## config.mk

```make
export PLATFORM = ihp-sg13g2
export DESIGN_NAME = buf_seq_ctrl
export DESIGN_NICKNAME = d
export VERILOG_FILES = /design/src/rtl/buf_pkg.sv /design/src/rtl/seq_wdog.sv /design/src/rtl/buf_seq_ctrl.sv
export SDC_FILE = /design/constraint.sdc
export NUM_CORES = 1
export LEC_CHECK = 0
export BUFFER_PORTS_ARGS = -buffer_cell sg13g2_buf_4
export CAP_MARGIN = 10
export CORE_MARGIN = 20
export CORE_UTILIZATION = 44
export CTS_BUF_LIST = sg13g2_buf_2
export CTS_CLUSTER_SIZE = 6
export DETAILED_ROUTE_END_ITERATION = 16
export PLACE_DENSITY = 0.64
export SYNTH_ARGS = -nofsm -noshare
export SYNTH_HDL_FRONTEND = slang
export SYNTH_HIERARCHICAL = 1
export SYNTH_SLANG_ARGS = --single-unit
```

## constraint.sdc

```tcl
create_clock -name clk -period 1.1 [get_ports clk]
set_input_delay 0 -clock clk [delete_from_list [all_inputs] [get_ports clk]]
set_output_delay 0 -clock clk [all_outputs]
set_load 0.01 [all_outputs]
```

## src/rtl/buf_pkg.sv

```systemverilog
// Shared types and encodings for the byte-serializing buffer sequencer.
// Used by buf_seq_ctrl and its optional watchdog (BUF_SEQ_CTRL_TIMEOUT_EN).
package buf_pkg;

  typedef enum logic [2:0] {
    ST_IDLE    = 3'd0,
    ST_CLR     = 3'd1,
    ST_LOAD    = 3'd2,
    ST_DISCARD = 3'd3,
    ST_LAST    = 3'd4,
    ST_STREAM  = 3'd5,
    ST_DONE    = 3'd6
  } state_e;

  // Host command codes; 2'b00 and 2'b10 are no-ops.
  localparam logic [1:0] CMD_LOAD  = 2'b01;
  localparam logic [1:0] CMD_ABORT = 2'b11;

  localparam logic [1:0] BUFCMD_IDLE = 2'b00;
  localparam logic [1:0] BUFCMD_LOAD = 2'b01;

  localparam logic [1:0] ERR_OK       = 2'b00;
  localparam logic [1:0] ERR_OVERFLOW = 2'b01;
  localparam logic [1:0] ERR_TIMEOUT  = 2'b10;
  localparam logic [1:0] ERR_ABORT    = 2'b11;

  function automatic logic is_cmd(input logic fire, input logic [1:0] cmd,
                                  input logic [1:0] code);
    return fire && (cmd == code);
  endfunction

endpackage

```

## src/rtl/seq_wdog.sv

```systemverilog
// Idle watchdog for the STREAM phase: expire fires on the idle cycle that makes the
// gap from the last byte to done equal to TIMEOUT cycles. Used with BUF_SEQ_CTRL_TIMEOUT_EN.
module seq_wdog #(
  parameter int TIMEOUT = 64
) (
  input  logic clk,
  input  logic rst_n,
  input  logic clear,
  input  logic tick,
  output logic expire
);

  localparam int CW = $clog2(TIMEOUT + 1);
  // Counter value seen on the idle cycle just before done: byte cycle + (TIMEOUT-1) idle cycles.
  localparam logic [CW-1:0] LIMIT = CW'(TIMEOUT - 2);

  logic [CW-1:0] cnt_q, cnt_d;

  always_comb begin
    cnt_d = cnt_q;
    if (clear) begin
      cnt_d = '0;
    end else if (tick && (cnt_q != LIMIT)) begin
      cnt_d = cnt_q + 1'b1;
    end
  end

  always_ff @(posedge clk) begin
    if (!rst_n) begin
      cnt_q <= '0;
    end else begin
      cnt_q <= cnt_d;
    end
  end

  assign expire = tick && !clear && (cnt_q == LIMIT);

endmodule

```

## src/rtl/buf_seq_ctrl.sv

```systemverilog
// Sequencer for the WORDS x 32 byte-serializing buffer: loads a host frame, closes it,
// counts the streamed bytes and reports status. BUF_SEQ_CTRL_TIMEOUT_EN adds a STREAM watchdog.
module buf_seq_ctrl
  import buf_pkg::*;
#(
  parameter int WORDS   = 512,
  parameter int TIMEOUT = 64
) (
  input  logic                   clk,
  input  logic                   rst_n,
  input  logic                   cmd_valid,
  input  logic [1:0]             cmd,
  output logic                   cmd_ready,
  input  logic                   s_valid,
  input  logic                   s_last,
  output logic                   s_ready,
  output logic                   buf_data_ready,
  output logic [1:0]             buf_command,
  output logic                   buf_last,
  output logic                   buf_rst_n,
  input  logic                   byte_val,
  output logic                   busy,
  output logic                   done,
  output logic [1:0]             err_code,
  output logic [$clog2(WORDS):0] loaded_words
);

  localparam int LW = $clog2(WORDS) + 1;
  localparam int BW = $clog2(WORDS * 4) + 1;
  localparam logic [LW-1:0] WORDS_MAX = LW'(WORDS);
  localparam logic [BW-1:0] BYTES_MAX = BW'(WORDS * 4);

  state_e        state_q, state_d;
  logic [LW-1:0] loaded_q, loaded_d;
  logic [BW-1:0] byte_cnt_q, byte_cnt_d;
  logic [1:0]    err_q, err_d;
  logic          buf_rst_n_q, buf_rst_n_d;

  logic cmd_fire, load_cmd, abort_cmd, beat, wdog_expire;

  assign cmd_fire  = cmd_valid && cmd_ready;
  assign load_cmd  = is_cmd(cmd_fire, cmd, CMD_LOAD);
  assign abort_cmd = is_cmd(cmd_fire, cmd, CMD_ABORT);
  assign beat      = s_valid && s_ready;

`ifdef BUF_SEQ_CTRL_TIMEOUT_EN
  seq_wdog #(
    .TIMEOUT (TIMEOUT)
  ) u_wdog (
    .clk    (clk),
    .rst_n  (rst_n),
    .clear  ((state_q != ST_STREAM) || byte_val),
    .tick   ((state_q == ST_STREAM) && !byte_val),
    .expire (wdog_expire)
  );
`else
  logic unused_timeout;
  assign unused_timeout = ^{TIMEOUT, ERR_TIMEOUT};
  assign wdog_expire    = 1'b0;
`endif

  // Next-state and counter updates; buf_rst_n_d low marks the cycles that re-arm the buffer.
  always_comb begin
    state_d     = state_q;
    loaded_d    = loaded_q;
    byte_cnt_d  = byte_cnt_q;
    err_d       = err_q;
    buf_rst_n_d = 1'b1;

    unique case (state_q)
      ST_IDLE: begin
        if (load_cmd) begin
          state_d     = ST_CLR;
          loaded_d    = '0;
          byte_cnt_d  = '0;
          err_d       = ERR_OK;
          buf_rst_n_d = 1'b0;
        end
      end

      ST_CLR: state_d = ST_LOAD;

      ST_LOAD: begin
        if (abort_cmd) begin
          state_d     = ST_DONE;
          err_d       = ERR_ABORT;
          buf_rst_n_d = 1'b0;
        end else if (beat) begin
          if (loaded_q != WORDS_MAX) begin
            loaded_d = loaded_q + 1'b1;
          end
          if (s_last) begin
            state_d = ST_LAST;
          end else if (loaded_q == WORDS_MAX - 1'b1) begin
            state_d = ST_DISCARD;
            err_d   = ERR_OVERFLOW;
          end
        end
      end

      ST_DISCARD: begin
        if (abort_cmd) begin
          state_d     = ST_DONE;
          err_d       = ERR_ABORT;
          buf_rst_n_d = 1'b0;
        end else if (beat && s_last) begin
          state_d = ST_LAST;
        end
      end

      ST_LAST: state_d = ST_STREAM;

      ST_STREAM: begin
        if (byte_val) begin
          if (byte_cnt_q != BYTES_MAX) begin
            byte_cnt_d = byte_cnt_q + 1'b1;
          end
          if (byte_cnt_q == BYTES_MAX - 1'b1) begin
            state_d = ST_DONE;
          end
        end else if (wdog_expire) begin
          state_d     = ST_DONE;
          err_d       = ERR_TIMEOUT;
          buf_rst_n_d = 1'b0;
        end
      end

      ST_DONE: state_d = ST_IDLE;

      default: state_d = ST_IDLE;
    endcase
  end

  // NOTE: state uses non-blocking assignments so every flop samples the pre-edge values;
  // the reset is synchronous to match the rest of the datapath.
  always_ff @(posedge clk) begin
    if (!rst_n) begin
      state_q     <= ST_IDLE;
      loaded_q    <= '0;
      byte_cnt_q  <= '0;
      err_q       <= ERR_OK;
      buf_rst_n_q <= 1'b0;
    end else begin
      state_q     <= state_d;
      loaded_q    <= loaded_d;
      byte_cnt_q  <= byte_cnt_d;
      err_q       <= err_d;
      buf_rst_n_q <= buf_rst_n_d;
    end
  end

  // Moore output decode. In IDLE, buf_rst_n_q is low only while reset is held,
  // so it doubles as the "out of reset" qualifier for cmd_ready.
  always_comb begin
    cmd_ready      = 1'b0;
    s_ready        = 1'b0;
    buf_data_ready = 1'b0;
    buf_command    = BUFCMD_IDLE;
    buf_last       = 1'b0;
    done           = 1'b0;

    unique case (state_q)
      ST_IDLE: cmd_ready = buf_rst_n_q;
      ST_LOAD: begin
        cmd_ready      = 1'b1;
        s_ready        = 1'b1;
        buf_data_ready = 1'b1;
        buf_command    = BUFCMD_LOAD;
      end
      ST_DISCARD: begin
        cmd_ready   = 1'b1;
        s_ready     = 1'b1;
        buf_command = BUFCMD_LOAD;
      end
      ST_LAST: begin
        buf_last    = 1'b1;
        buf_command = BUFCMD_LOAD;
      end
      ST_DONE: done = 1'b1;
      default: ;
    endcase
  end

  assign busy         = (state_q != ST_IDLE);
  assign buf_rst_n    = buf_rst_n_q;
  assign err_code     = err_q;
  assign loaded_words = loaded_q;

endmodule

```

Word-level counts from Yosys, hierarchy flattened
Index checks and enable logic that the tools add are counted.

storage, ports and cells
  flip-flop bits (word level) = 28
  input port bits = 8
  word-level logic and storage cells = 83

cells by class
  $add $sub $neg = 2
  eq/ne operators = 25
  mux-type cells = 35
  reductions and logical operators = 16

operators with widths
  kind                   number
  $mux 10                4
  $mux 12                3
  $mux 3                 9
  $pmux 12 s2            1
  $pmux 10 s2            1
  $pmux 3 s6             1
  $ne 2x2->1 const B     8
  $add 12x1->12 const B  1
  $eq 12x11->1 const B   1
  $mux 2                 6
  $ne 12x12->1 const B   1
  $ne 3x3->1 const B     4
  $reduce_and 6->1       2
  $add 10x1->10 const B  1
  $eq 10x9->1 const B    1
  $ne 10x10->1 const B   1
  $eq 3x3->1 const B     3
  $mux 1                 7
  $eq 3x2->1 const B     2
  $pmux 2 s3             1
  $reduce_bool 3->1      2
  $logic_and 1x1->1      5
  $reduce_and 5->1       1
  $ne 4x4->1 const B     1
  other kinds (9)        11

Longest topological paths before layout
Gate-level depths: netlist (run 1).

  depth after elaboration = 8
  mapped depth = 8
  gate-level depth less buffers = 6

Least setup slack after synthesis (run 1)
No wires, ideal clock.

  path type = register -> register
  start point = register loaded_q[3] (netlist: loaded_words[3])
  end point = register err_q[1] (netlist: err_code[1])
  setup time = 0.138 ns
  arrival time = 1.038 ns
  data required time = 0.962 ns
  setup slack = -0.076 ns
  stages on the path, launching flop included = 6
  clock period less this slack = 1.176 ns
  path through = dfrbpq_1 nand4_1 nor4_2 a221oi_1 or3_1 a221oi_1

between the ends
  word-level cells in the longest chain between the ends = 3

RTL lines
  item                        RTL line             text
  start: declaration          buf_seq_ctrl.sv:34   logic [LW-1:0] loaded_q, loaded_d;
  start signal: assignment    buf_seq_ctrl.sv:145  loaded_q <= loaded_d;
  $eq 10x9->1                 buf_seq_ctrl.sv:94   end else if (loaded_q == WORDS_MAX - 1'b1) begin
  $ne 3x3->1 (no line)        -
  $reduce_and 6->1 (no line)  -
  end signal: assignment      buf_seq_ctrl.sv:147  err_q <= err_d;
  end: declaration            buf_seq_ctrl.sv:36   logic [1:0] err_q, err_d;

Every way passes these cells.
A chain may end at the register's enable or synchronous reset.

Worst setup path after layout (run 1)
Ends and elaborated chain as after synthesis.

==> results of run 1 <==
what timing repair did:
item	CTS	global route
endpoints found under the hold margin	4	0
resized for setup	13	43
setup buffers	12	13
endpoints found under the setup margin	28	31
hold buffers	2	0
pin swaps	20	37
Yosys cell counts (all sizes together):
library cell / number
tielo: 1
nand3b: 3
nor4: 7
and3: 6
and2: 10
buf: 14
o21ai: 26
or2: 6
a21oi: 31
nor3: 8
a221oi: 6
a21o: 8
a22oi: 1
nor2b: 5
and4: 3
dfrbpq: 28
inv: 14
or3: 7
nor2: 26
tiehi: 1
nand2b: 6
nand4: 9
nand3: 12
nand2: 28
cells by family after synthesis:
family | Yosys count | share of synthesized area (%)
buffers and inverters | 28 | 6.99
AND/OR/NAND/NOR | 136 | 35.1
AO/OA/AOI/OAI | 72 | 19.7
other | 2 | 0.400
flip-flops | 28 | 37.8
area by class of cell:
class                   count  share of cell area [%]
tie cells                  29                    4.05
clock buffers               8                    1.40
flip-flops and latches     28                    26.9
inverters                  14                    1.68
repair buffers            122                    24.8
multi-input cells         208                    41.2
power by group through the flow:
stage	logic (uW)	registers [uW]	clock network, uW
after CTS	1460	1500	389
after global placement	1380	1530	0
after detailed placement	1390	1540	0
after global routing	1780	1510	419
final	1640	1510	373
after floorplan	779	1530	0
path summary, 6_finish.rpt:
path	start	endpoint	slack, ns	cells after the start
worst max-delay path	loaded_words[3]	err_code[1]	-0.13	6
worst min-delay path	cmd[0]	buf_rst_n	0.09	3
worst max register to register	loaded_words[3]	err_code[1]	-0.13	6
worst min register to register	err_code[0]	err_code[0]	0.31	2
metal layers:
layer	global-route usage, %	up-vias
Metal5	0	-
Metal4	0.219	0
Metal3	11.4	57
Metal2	16.2	1064
Metal1	-	1219
sequential cells by signal (all words and copies together) (netlist names):
name	cells
err_code	2
buf_rst_n	1
loaded_words	10
byte_cnt_q	12
state_q	3
stage by stage:
stage / utilization, % / setup slack (ns)
floorplan: - / -0.00733
finish: 66.2 / -0.128
detailed placement: 59.1 / -0.0782
CTS: 62.5 / -0.0692
global placement: 59.1 / -0.0703
global route: 66.2 / -0.209
layout by cell type, fill, tap and decap left out, drive strengths merged:
cell type / instances
a21oi: 31
a22oi: 1
a221oi: 6
or2: 6
and4: 3
tiehi: 28
nand3b: 3
nor2: 26
buf: 128
inv: 14
nor3: 8
nand2b: 6
o21ai: 26
or3: 7
nor2b: 5
nand4: 9
and3: 6
dfrbpq: 28
nand2: 28
nor4: 7
a21o: 8
nand3: 12
dlygate4sd3: 2
and2: 10
tielo: 1
worst reg2reg max path, stage by stage, from the launching register on:
cell	delay, ns
sg13g2_dfrbpq_2	0.20
sg13g2_nand4_1	0.13
sg13g2_buf_2	0.11
sg13g2_nor4_2	0.16
sg13g2_a221oi_1	0.17
sg13g2_or3_1	0.19
sg13g2_a221oi_1	0.14
==> flow_metrics.env, run 1 <==
export IMPL_outcome="complete, but fails checks"
export IMPL_failing_checks="setup timing"
export IMPL_growth_of_design_area_from_synthesis_to_finish_pct=43.1
export IMPL_share_of_power_burned_in_registers_pct=42.8
export IMPL_final_nets=416
export IMPL_placement_cell_area_um2=4640
export IMPL_dr_wl_metal3_um=3940
export IMPL_clock_sinks=28
export IMPL_route_detailed_wl_per_inst_um=21.2
export IMPL_post_layout_total_power_uw=3520
export IMPL_top_metal_used="Metal4"
export IMPL_row_count=23
export IMPL_timing_critical_path_to_type="register"
export IMPL_finalCritPeriodShare_pct=112
export IMPL_clk_insertion_delay_late_ns=0.23
export IMPL_mean_instance_size_in_the_synthesized_netlist_um2=13.7
export IMPL_netlist_cell_type_count=34
export IMPL_multi_input_combinational_cell_area_um2=2140
export IMPL_detailed_place_hpwl_um=6420
export IMPL_ys_warn_count=3
export IMPL_drv_slew=0
export IMPL_cts_root_buffer="sg13g2_buf_2"
export IMPL_power_switching_fraction_pct=30.8
export IMPL_final_period_minus_worst_setup_slack_ns=1.23
export IMPL_crit_buf_inv=1
export IMPL_cp_cell_sequence="nand4_1 -> buf_2 -> nor4_2 -> a221oi_1 -> or3_1 -> a221oi_1"
export IMPL_final_design_area_no_fill_um2=5200
export IMPL_critical_path_most_common_cell="sg13g2_a221oi_1"
export IMPL_wl_metal4_um=366
export IMPL_worst_path_max_fanout=2
export IMPL_finalNonFillerCells=409
export IMPL_track_usage_pct=6.81
export IMPL_start_util_pct=46.3
export IMPL_num_vias=2340
export IMPL_power_per_cell_area_nw_per_um2=678
export IMPL_syn_cell_area_um2=3630
export IMPL_power_combinational_fraction_pct=46.6
export IMPL_power_ir_vdd_worst_v=0.00839
export IMPL_power_net_switching_uw=1080
export IMPL_grt_start_max_net_pins=9
export IMPL_clock_tree_from_tritoncts="built"
export IMPL_clock_skew_final_ns=0.0196
export IMPL_cp_slowest_cell="sg13g2_dfrbpq_2"
export IMPL_pins_over_their_fanout_limit=0
export IMPL_final_seq_area_um2=1400
export IMPL_setup_repair_after_global_routing_missed_its_margin="true"
export IMPL_critical_path_max_stage_delay_ns=0.20
export IMPL_htree_num_levels=2
export IMPL_min_delay_path_class="in2reg"
export IMPL_internal_power_uw=2440
export IMPL_floorplan_core_area_um2=7850
export IMPL_die_height_um=131
export IMPL_setup_viol=11
export IMPL_total_leakage_power_uw=0.199
export IMPL_worst_slew_pin_transition_ns=0.233
export IMPL_detail_route_wirelength_metal2_um=4360
export IMPL_gp_congestion=0.544
export IMPL_max_cap_viol_count=0
export IMPL_postRouteWirelength_um=8670
export IMPL_i_o_pins=29
export IMPL_ant_cells=0
export IMPL_worst_setup_start_kind="register"
export IMPL_drc=0
export IMPL_clk_transition_reported_paths_ns=0.09
export IMPL_setup_tns_ns=-0.497
export IMPL_floorplan_die_width_um=131
export IMPL_finalWorstSetupSlack_ns=-0.128
export IMPL_cp_top_family="simple AND/OR/NAND/NOR gates"
export IMPL_vias_per_cell=5.72
export IMPL_grt_pass1_vias=2260
export IMPL_place_inst=374
export IMPL_largest_cells_by_area_after_synthesis="sg13g2_dfrbpq_1 (38%), sg13g2_a21oi_1 (7.7%), sg13g2_o21ai_1 (6.5%)"
export IMPL_die_footprint_um2=17100
export IMPL_area_leader_netlist="sg13g2_dfrbpq_1"
export IMPL_tapCellCount=0
export IMPL_fill_cells=405
export IMPL_power_clock_fraction_pct=10.6
export IMPL_synth_top_area_share_pct=37.8
export IMPL_buffer_ports_inserted=27
export IMPL_netlist_instances=266
export IMPL_worst_setup_path_type="reg2reg"
export IMPL_relSlewSlack_pct=90.7
export IMPL_tritoncts_num_buffers=5
export IMPL_drt_pre_antenna_iters=4
export IMPL_final_layout_size_suffix_gt1_share_pct=28.6
export IMPL_synth_yosys_seq_area_share_pct=37.8
export IMPL_number_of_antenna_violations_at_the_first_check_in_global_routing=0
export IMPL_timing_fmax_ghz=0.814
export IMPL_drtIter0Drc=106
export IMPL_grt_first_pass_wirelength_um=13600
export IMPL_worstPathArrival_ns=1.32
export IMPL_final_hold_violation_count=0
export IMPL_ys_seq_elements=28
export IMPL_clockBufferDepth=2
export IMPL_fin_hold_ws_ns=0.0868
export IMPL_detail_route_antenna_nets=0
export IMPL_gr_total_overflow=0
export IMPL_required_ns=1.19
Note: power is estimated with default switching activity, not from simulation.
==> run 2, diff against run 1 <==
--- a/config.mk
+++ b/config.mk
@@ -12,7 +12,7 @@
 export CTS_BUF_LIST = sg13g2_buf_2
 export CTS_CLUSTER_SIZE = 6
 export DETAILED_ROUTE_END_ITERATION = 16
-export PLACE_DENSITY = 0.64
+export PLACE_DENSITY = 0.62
 export SYNTH_ARGS = -nofsm -noshare
 export SYNTH_HDL_FRONTEND = slang
 export SYNTH_HIERARCHICAL = 1
==> constraint.sdc (replaced) <==
create_clock -name clk -period 1.3 [get_ports clk]
set_input_delay 0 -clock clk [delete_from_list [all_inputs] [get_ports clk]]
set_output_delay 0 -clock clk [all_outputs]
set_load 0.01 [all_outputs]
==> run 2 against run 1 <==
The flow now finishes without violations. Fmax rose by 0.21%. Core utilization down 9.0 points. Critical path depth unchanged. Cell area is 14% lower. Routed wire length decreased by 14%. Register-to-register slack better by 0.20 ns. Critical path type unchanged. Count of clock-buffer cells in the layout fell by 3. Sequential power fell by 15%. Non-clock buffer count is 56 lower.
==> flow_metrics.env, run 2 (synthesis results as in run 1) <==
export IMPL_relSlewSlack_pct=89.0
export IMPL_drc=0
export IMPL_worst_setup_path_type="reg2reg"
export IMPL_final_cell_mix="sg13g2_a21oi_1 (30), sg13g2_buf_4 (30), sg13g2_tiehi (28), sg13g2_buf_1 (28)"
export IMPL_grt_start_max_net_pins=9
export IMPL_fin_hold_ws_ns=0.0917
export IMPL_postRouteWirelength_um=7450
export IMPL_cp_cell_sequence="buf_4 -> nand2_1 -> a221oi_1 -> a22oi_1 -> or3_1 -> a221oi_1"
export IMPL_clock_skew_final_ns=0.00777
export IMPL_total_leakage_power_uw=0.226
export IMPL_place_worst_setup_slack_ns=0.0389
export IMPL_clk_insertion_delay_late_ns=0.22
export IMPL_max_flop_register="byte_cnt_q"
export IMPL_tapCellCount=0
export IMPL_final_period_minus_worst_setup_slack_ns=1.23
export IMPL_largest_register_ff_count=12
export IMPL_drv_slew=0
export IMPL_min_delay_start="cmd[0]"
export IMPL_crit_buf_inv=1
export IMPL_row_count=23
export IMPL_drt_pre_antenna_iters=4
export IMPL_final_hold_violation_count=0
export IMPL_cp_startpoint="state_q[1]"
export IMPL_min_delay_path_class="in2reg"
export IMPL_outcome="completed"
export IMPL_finalCritPeriodShare_pct=94.3
export IMPL_grt_pass1_vias=2085
export IMPL_route_detailed_wl_per_inst_um=21.3
export IMPL_buffer_ports_inserted=27
export IMPL_max_cap_viol_count=0
export IMPL_clock_tree_from_tritoncts="built"
export IMPL_die_height_um=131
export IMPL_pins_over_their_fanout_limit=0
export IMPL_drtIter0Drc=79
export IMPL_final_nets=360
export IMPL_required_ns=1.37
export IMPL_cp_slowest_cell="sg13g2_dfrbpq_2"
export IMPL_clock_sinks=28
export IMPL_final_layout_size_suffix_gt1_share_pct=17.7
export IMPL_power_per_cell_area_nw_per_um2=578
export IMPL_setup_viol=0
export IMPL_detail_route_antenna_nets=0
export IMPL_postLayoutCoreUtil_pct=57.2
export IMPL_floorplan_die_width_um=131
export IMPL_fill_cells=463
export IMPL_wl_metal4_um=95
export IMPL_ant_cells=0
export IMPL_number_of_antenna_violations_at_the_first_check_in_global_routing=0
export IMPL_floorplan_core_area_um2=7850
export IMPL_power_ir_vdd_worst_v=0.00471
export IMPL_num_vias=2067
export IMPL_worst_path_max_fanout=8
export IMPL_final_design_area_no_fill_um2=4490
export IMPL_growth_of_design_area_from_synthesis_to_finish_pct=23.5
export IMPL_gr_total_overflow=0
export IMPL_tritoncts_num_buffers=5
export IMPL_timing_fmax_ghz=0.816
export IMPL_grt_first_pass_wirelength_um=12400
export IMPL_detailed_place_hpwl_um=5760
export IMPL_cp_top_family="compound AO/OA/AOI/OAI gates"
export IMPL_worstPathArrival_ns=1.30
export IMPL_critical_path_most_common_cell="sg13g2_a221oi_1"
export IMPL_cts_root_buffer="sg13g2_buf_2"
export IMPL_timing_critical_path_to_type="register"
export IMPL_place_inst=338
export IMPL_worst_setup_start_kind="register"
export IMPL_track_usage_pct=6.16
export IMPL_start_util_pct=46.3
export IMPL_dr_wl_metal3_um=3630
export IMPL_gp_congestion=0.521
export IMPL_die_footprint_um2=17100
export IMPL_clockBufferDepth=2
export IMPL_finalWorstSetupSlack_ns=0.0744
export IMPL_i_o_pins=29
export IMPL_clk_transition_reported_paths_ns=0.08
export IMPL_finalNonFillerCells=350
export IMPL_critical_path_max_stage_delay_ns=0.24
export IMPL_detail_route_wirelength_metal2_um=3730
export IMPL_r2r_start="state_q[1]"
export IMPL_vias_per_cell=5.91
export IMPL_htree_num_levels=2
export IMPL_placement_cell_area_um2=4310
export IMPL_worst_slew_pin_transition_ns=0.276
==> run 2: layer usage <==
metal / vias to the layer above / global-route usage, % / part of all wire [%]
Metal4: 0 / 0 / 1.3
Metal2: 945 / 14.6 / 50
Metal3: 24 / 10.6 / 49
Metal5: - / 0 / 0
Metal1: 1098 / - / -
==> run 2: what timing repair did <==
action / in CTS / in global routing
endpoints found under the setup margin: 0 / 16
hold buffers: 2 / 0
setup buffers: 0 / 5
hold endpoints to repair: 6 / 0
gates resized for setup: 0 / 16
==> run 2: power breakdown <==
part / internal, uW / switching (uW)
combinational: 478 / 576
sequential: 1240 / 41.9
clock: 78.0 / 180
total: 1790 / 798
==> run 2: metrics by stage <==
step                power (uW)  setup TNS (ns)
floorplan                 1950               0
global placement          2280               0
detailed placement        2280               0
CTS                       2530               0
global route              2750        -0.00388
finish                    2590               0
==> run 2: tightest hold or removal path: cells and delay by family <==
| kind | cells | cell delay [ns] |
|---|---|---|
| AOI/OAI and AO/OA | 1 | 0.07 |
| buffers and inverters | 1 | 0.07 |
| and+or+nand+nor | 1 | 0.13 |
==> run 2: path summary, 6_finish.rpt <==
path | endpoint | slack (ns) | depth (start not counted)
worst max-delay path | err_code[1] | 0.07 | 6
worst min-delay path | buf_rst_n | 0.09 | 3
worst max register to register | err_code[1] | 0.07 | 6
worst min register to register | err_code[0] | 0.31 | 2
==> run 2: area by class of cell <==
cell class	instances	area, um^2	area share [%]
multi-input combinational	208	2030	45.2
sequential	28	1380	30.7
timing repair buffer	66	740	16.5
tie	29	210	4.69
inverter	14	85.3	1.90
clock buffer	5	45.4	1.01
==> run 3, diff against run 2 <==
--- a/config.mk
+++ b/config.mk
@@ -7,7 +7,7 @@
 export LEC_CHECK = 0
 export BUFFER_PORTS_ARGS = -buffer_cell sg13g2_buf_4
 export CAP_MARGIN = 10
-export CORE_MARGIN = 20
+export CORE_MARGIN = 35
 export CORE_UTILIZATION = 44
 export CTS_BUF_LIST = sg13g2_buf_2
 export CTS_CLUSTER_SIZE = 6
==> run 3 against run 2 <==
Global-route usage is 2.0 points lower. Via count decreased by 1.2%. Critical path type unchanged. Die area increased by 51%. Flip-flop and latch count unchanged. Cell area decreased by 0.89%. Register-to-register slack improved by 0.03 ns. Sequential share of layout area is 0.19 points higher.
==> flow_metrics.env, run 3 (synthesis results as in run 1) <==
export IMPL_timing_critical_path_to_type="register"
export IMPL_min_delay_start="cmd[0]"
export IMPL_wl_metal4_um=49
export IMPL_tapCellCount=0
export IMPL_detail_route_wirelength_metal2_um=3930
export IMPL_finalCritPeriodShare_pct=92.1
export IMPL_detailed_place_hpwl_um=6350
export IMPL_outcome="completed"
export IMPL_detail_route_antenna_nets=0
export IMPL_final_hold_violation_count=0
export IMPL_max_flop_register="byte_cnt_q"
export IMPL_drtIter0Drc=114
export IMPL_gp_congestion=0.505
export IMPL_max_cap_viol_count=0
export IMPL_die_height_um=161
export IMPL_worst_path_max_fanout=8
export IMPL_reg2reg_depth=6
export IMPL_drc=0
export IMPL_relSlewSlack_pct=90.3
export IMPL_final_period_minus_worst_setup_slack_ns=1.20
export IMPL_final_common_cell="sg13g2_buf_1"
export IMPL_floorplan_die_width_um=161
export IMPL_gr_total_overflow=0
export IMPL_cp_cell_sequence="buf_2 -> inv_4 -> a221oi_1 -> a22oi_1 -> or3_1 -> a221oi_1"
export IMPL_place_worst_setup_slack_ns=0.0502
export IMPL_dr_wl_metal3_um=3900
export IMPL_worst_setup_start_kind="register"
export IMPL_i_o_pins=29
export IMPL_clk_insertion_delay_late_ns=0.21
export IMPL_pins_over_their_fanout_limit=0
export IMPL_buffer_ports_inserted=27
export IMPL_r2r_start="state_q[1]"
export IMPL_grt_pass1_vias=2161
export IMPL_floorplan_core_area_um2=7890
export IMPL_setup_reg_to_reg_worst_slack_ns=0.10
export IMPL_num_vias=2042
export IMPL_critical_path_max_stage_delay_ns=0.26
export IMPL_grt_first_pass_wirelength_um=12900
export IMPL_setup_repair_after_global_routing_missed_its_margin="false"
export IMPL_track_usage_pct=4.21
export IMPL_reg2reg_to="err_code[1]"
export IMPL_finalWorstSetupSlack_ns=0.103
export IMPL_multi_input_combinational_cell_area_um2=2000
export IMPL_start_util_pct=46.1
export IMPL_final_layout_size_suffix_gt1_share_pct=15.1
export IMPL_cts_root_buffer="sg13g2_buf_2"
export IMPL_setup_tns_ns=0
export IMPL_final_cell_mix="sg13g2_buf_1 (32), sg13g2_a21oi_1 (31), sg13g2_tiehi (28), sg13g2_nand2_1 (27), sg13g2_buf_4 (27)"
export IMPL_route_detailed_wl_per_inst_um=22.4
export IMPL_final_nets=362
export IMPL_fill_cells=470
export IMPL_worst_slew_pin_transition_ns=0.242
export IMPL_growth_of_design_area_from_synthesis_to_finish_pct=22.4
export IMPL_critical_path_most_common_cell="sg13g2_a221oi_1"
export IMPL_ant_cells=0
export IMPL_min_to="buf_rst_n"
export IMPL_cp_slowest_cell="sg13g2_dfrbpq_2"
export IMPL_required_ns=1.38
export IMPL_number_of_antenna_violations_at_the_first_check_in_global_routing=0
export IMPL_setup_viol=0
export IMPL_clock_tree_from_tritoncts="built"
export IMPL_postRouteWirelength_um=7880
export IMPL_drt_pre_antenna_iters=4
export IMPL_drv_slew=0
export IMPL_final_seq_area_um2=1380
export IMPL_min_delay_path_class="in2reg"
export IMPL_clock_skew_final_ns=0.0146
export IMPL_clock_sinks=28
export IMPL_vias_per_cell=5.80
export IMPL_largest_register_ff_count=12
export IMPL_row_count=23
export IMPL_clk_transition_reported_paths_ns=0.08
export IMPL_finalNonFillerCells=352
export IMPL_total_leakage_power_uw=0.231
export IMPL_place_inst=343
export IMPL_power_ir_vdd_worst_v=0.00421
export IMPL_postLayoutCoreUtil_pct=56.4
export IMPL_die_footprint_um2=25900
export IMPL_tritoncts_num_buffers=5
export IMPL_worstPathArrival_ns=1.28
export IMPL_top_metal_used="Metal4"
export IMPL_htree_num_levels=2
export IMPL_worst_setup_path_type="reg2reg"
export IMPL_grt_start_max_net_pins=9
export IMPL_hold_path_depth=3
export IMPL_power_per_cell_area_nw_per_um2=577
export IMPL_timing_fmax_ghz=0.836
export IMPL_clockBufferDepth=2
## run 3: changes by cell type in the layout (fill, tap and decap cells not counted), sizes merged
cell / previous run / this run
buf: 69 / 71
## run 3: how the worst max path moves through the flow
stage | start | to | slack (ns) | cells past startpoint
floorplan | loaded_words[3] | err_code[1] | 0.12 | 5
global placement | state_q[1] | err_code[1] | 0.04 | 6
detailed placement | state_q[1] | err_code[1] | 0.05 | 6
CTS | state_q[1] | err_code[1] | 0.04 | 6
global route | byte_cnt_q[4] | byte_cnt_q[8] | 0.002 | 7
finish | state_q[1] | err_code[1] | 0.10 | 6
## run 3: cell type report
class / instances / area share, %
clock buffer: 5 / 1.02
inverter: 14 / 1.92
multi-input combinational: 208 / 44.9
sequential: 28 / 30.9
tie: 29 / 4.73
timing repair buffer: 68 / 16.5
## run 3: repair_timing
action / in CTS / in global routing
resized for setup: 0 / 4
hold buffers: 2 / 0
endpoints found under the setup margin: 0 / 12
endpoints found under the hold margin: 3 / 0
setup buffers: 0 / 2
## run 3: per-layer routing
layer | global-route usage, % | up-vias
Metal1 | - | 1104
Metal2 | 9.40 | 926
Metal3 | 7.58 | 12
Metal4 | 0 | 0
Metal5 | 0 | -
## run 3: power by group
part / internal [uW] / total [uW] / switching, uW
combinational: 450 / 1020 / 571
sequential: 1240 / 1290 / 53.1
clock: 77.9 / 255 / 177
## run 3: through the flow
step	power (uW)	hold slack [ns]	cell area, um^2
final	2570	0.0854	4450
after global routing	2720	0.0624	4450
after CTS	2560	0.0478	4420
after detailed placement	2310	0.210	4350
after global placement	2300	0.210	4350
after floorplan	1950	0.109	3830
## run 3: worst max-delay path: cells and delay by family, from the launching register on
kind                   cells  cell delay (ns)
and+or+nand+nor            1             0.16
DFF                        1             0.26
buffers and inverters      2             0.21
AOI/OAI and AO/OA          3             0.47
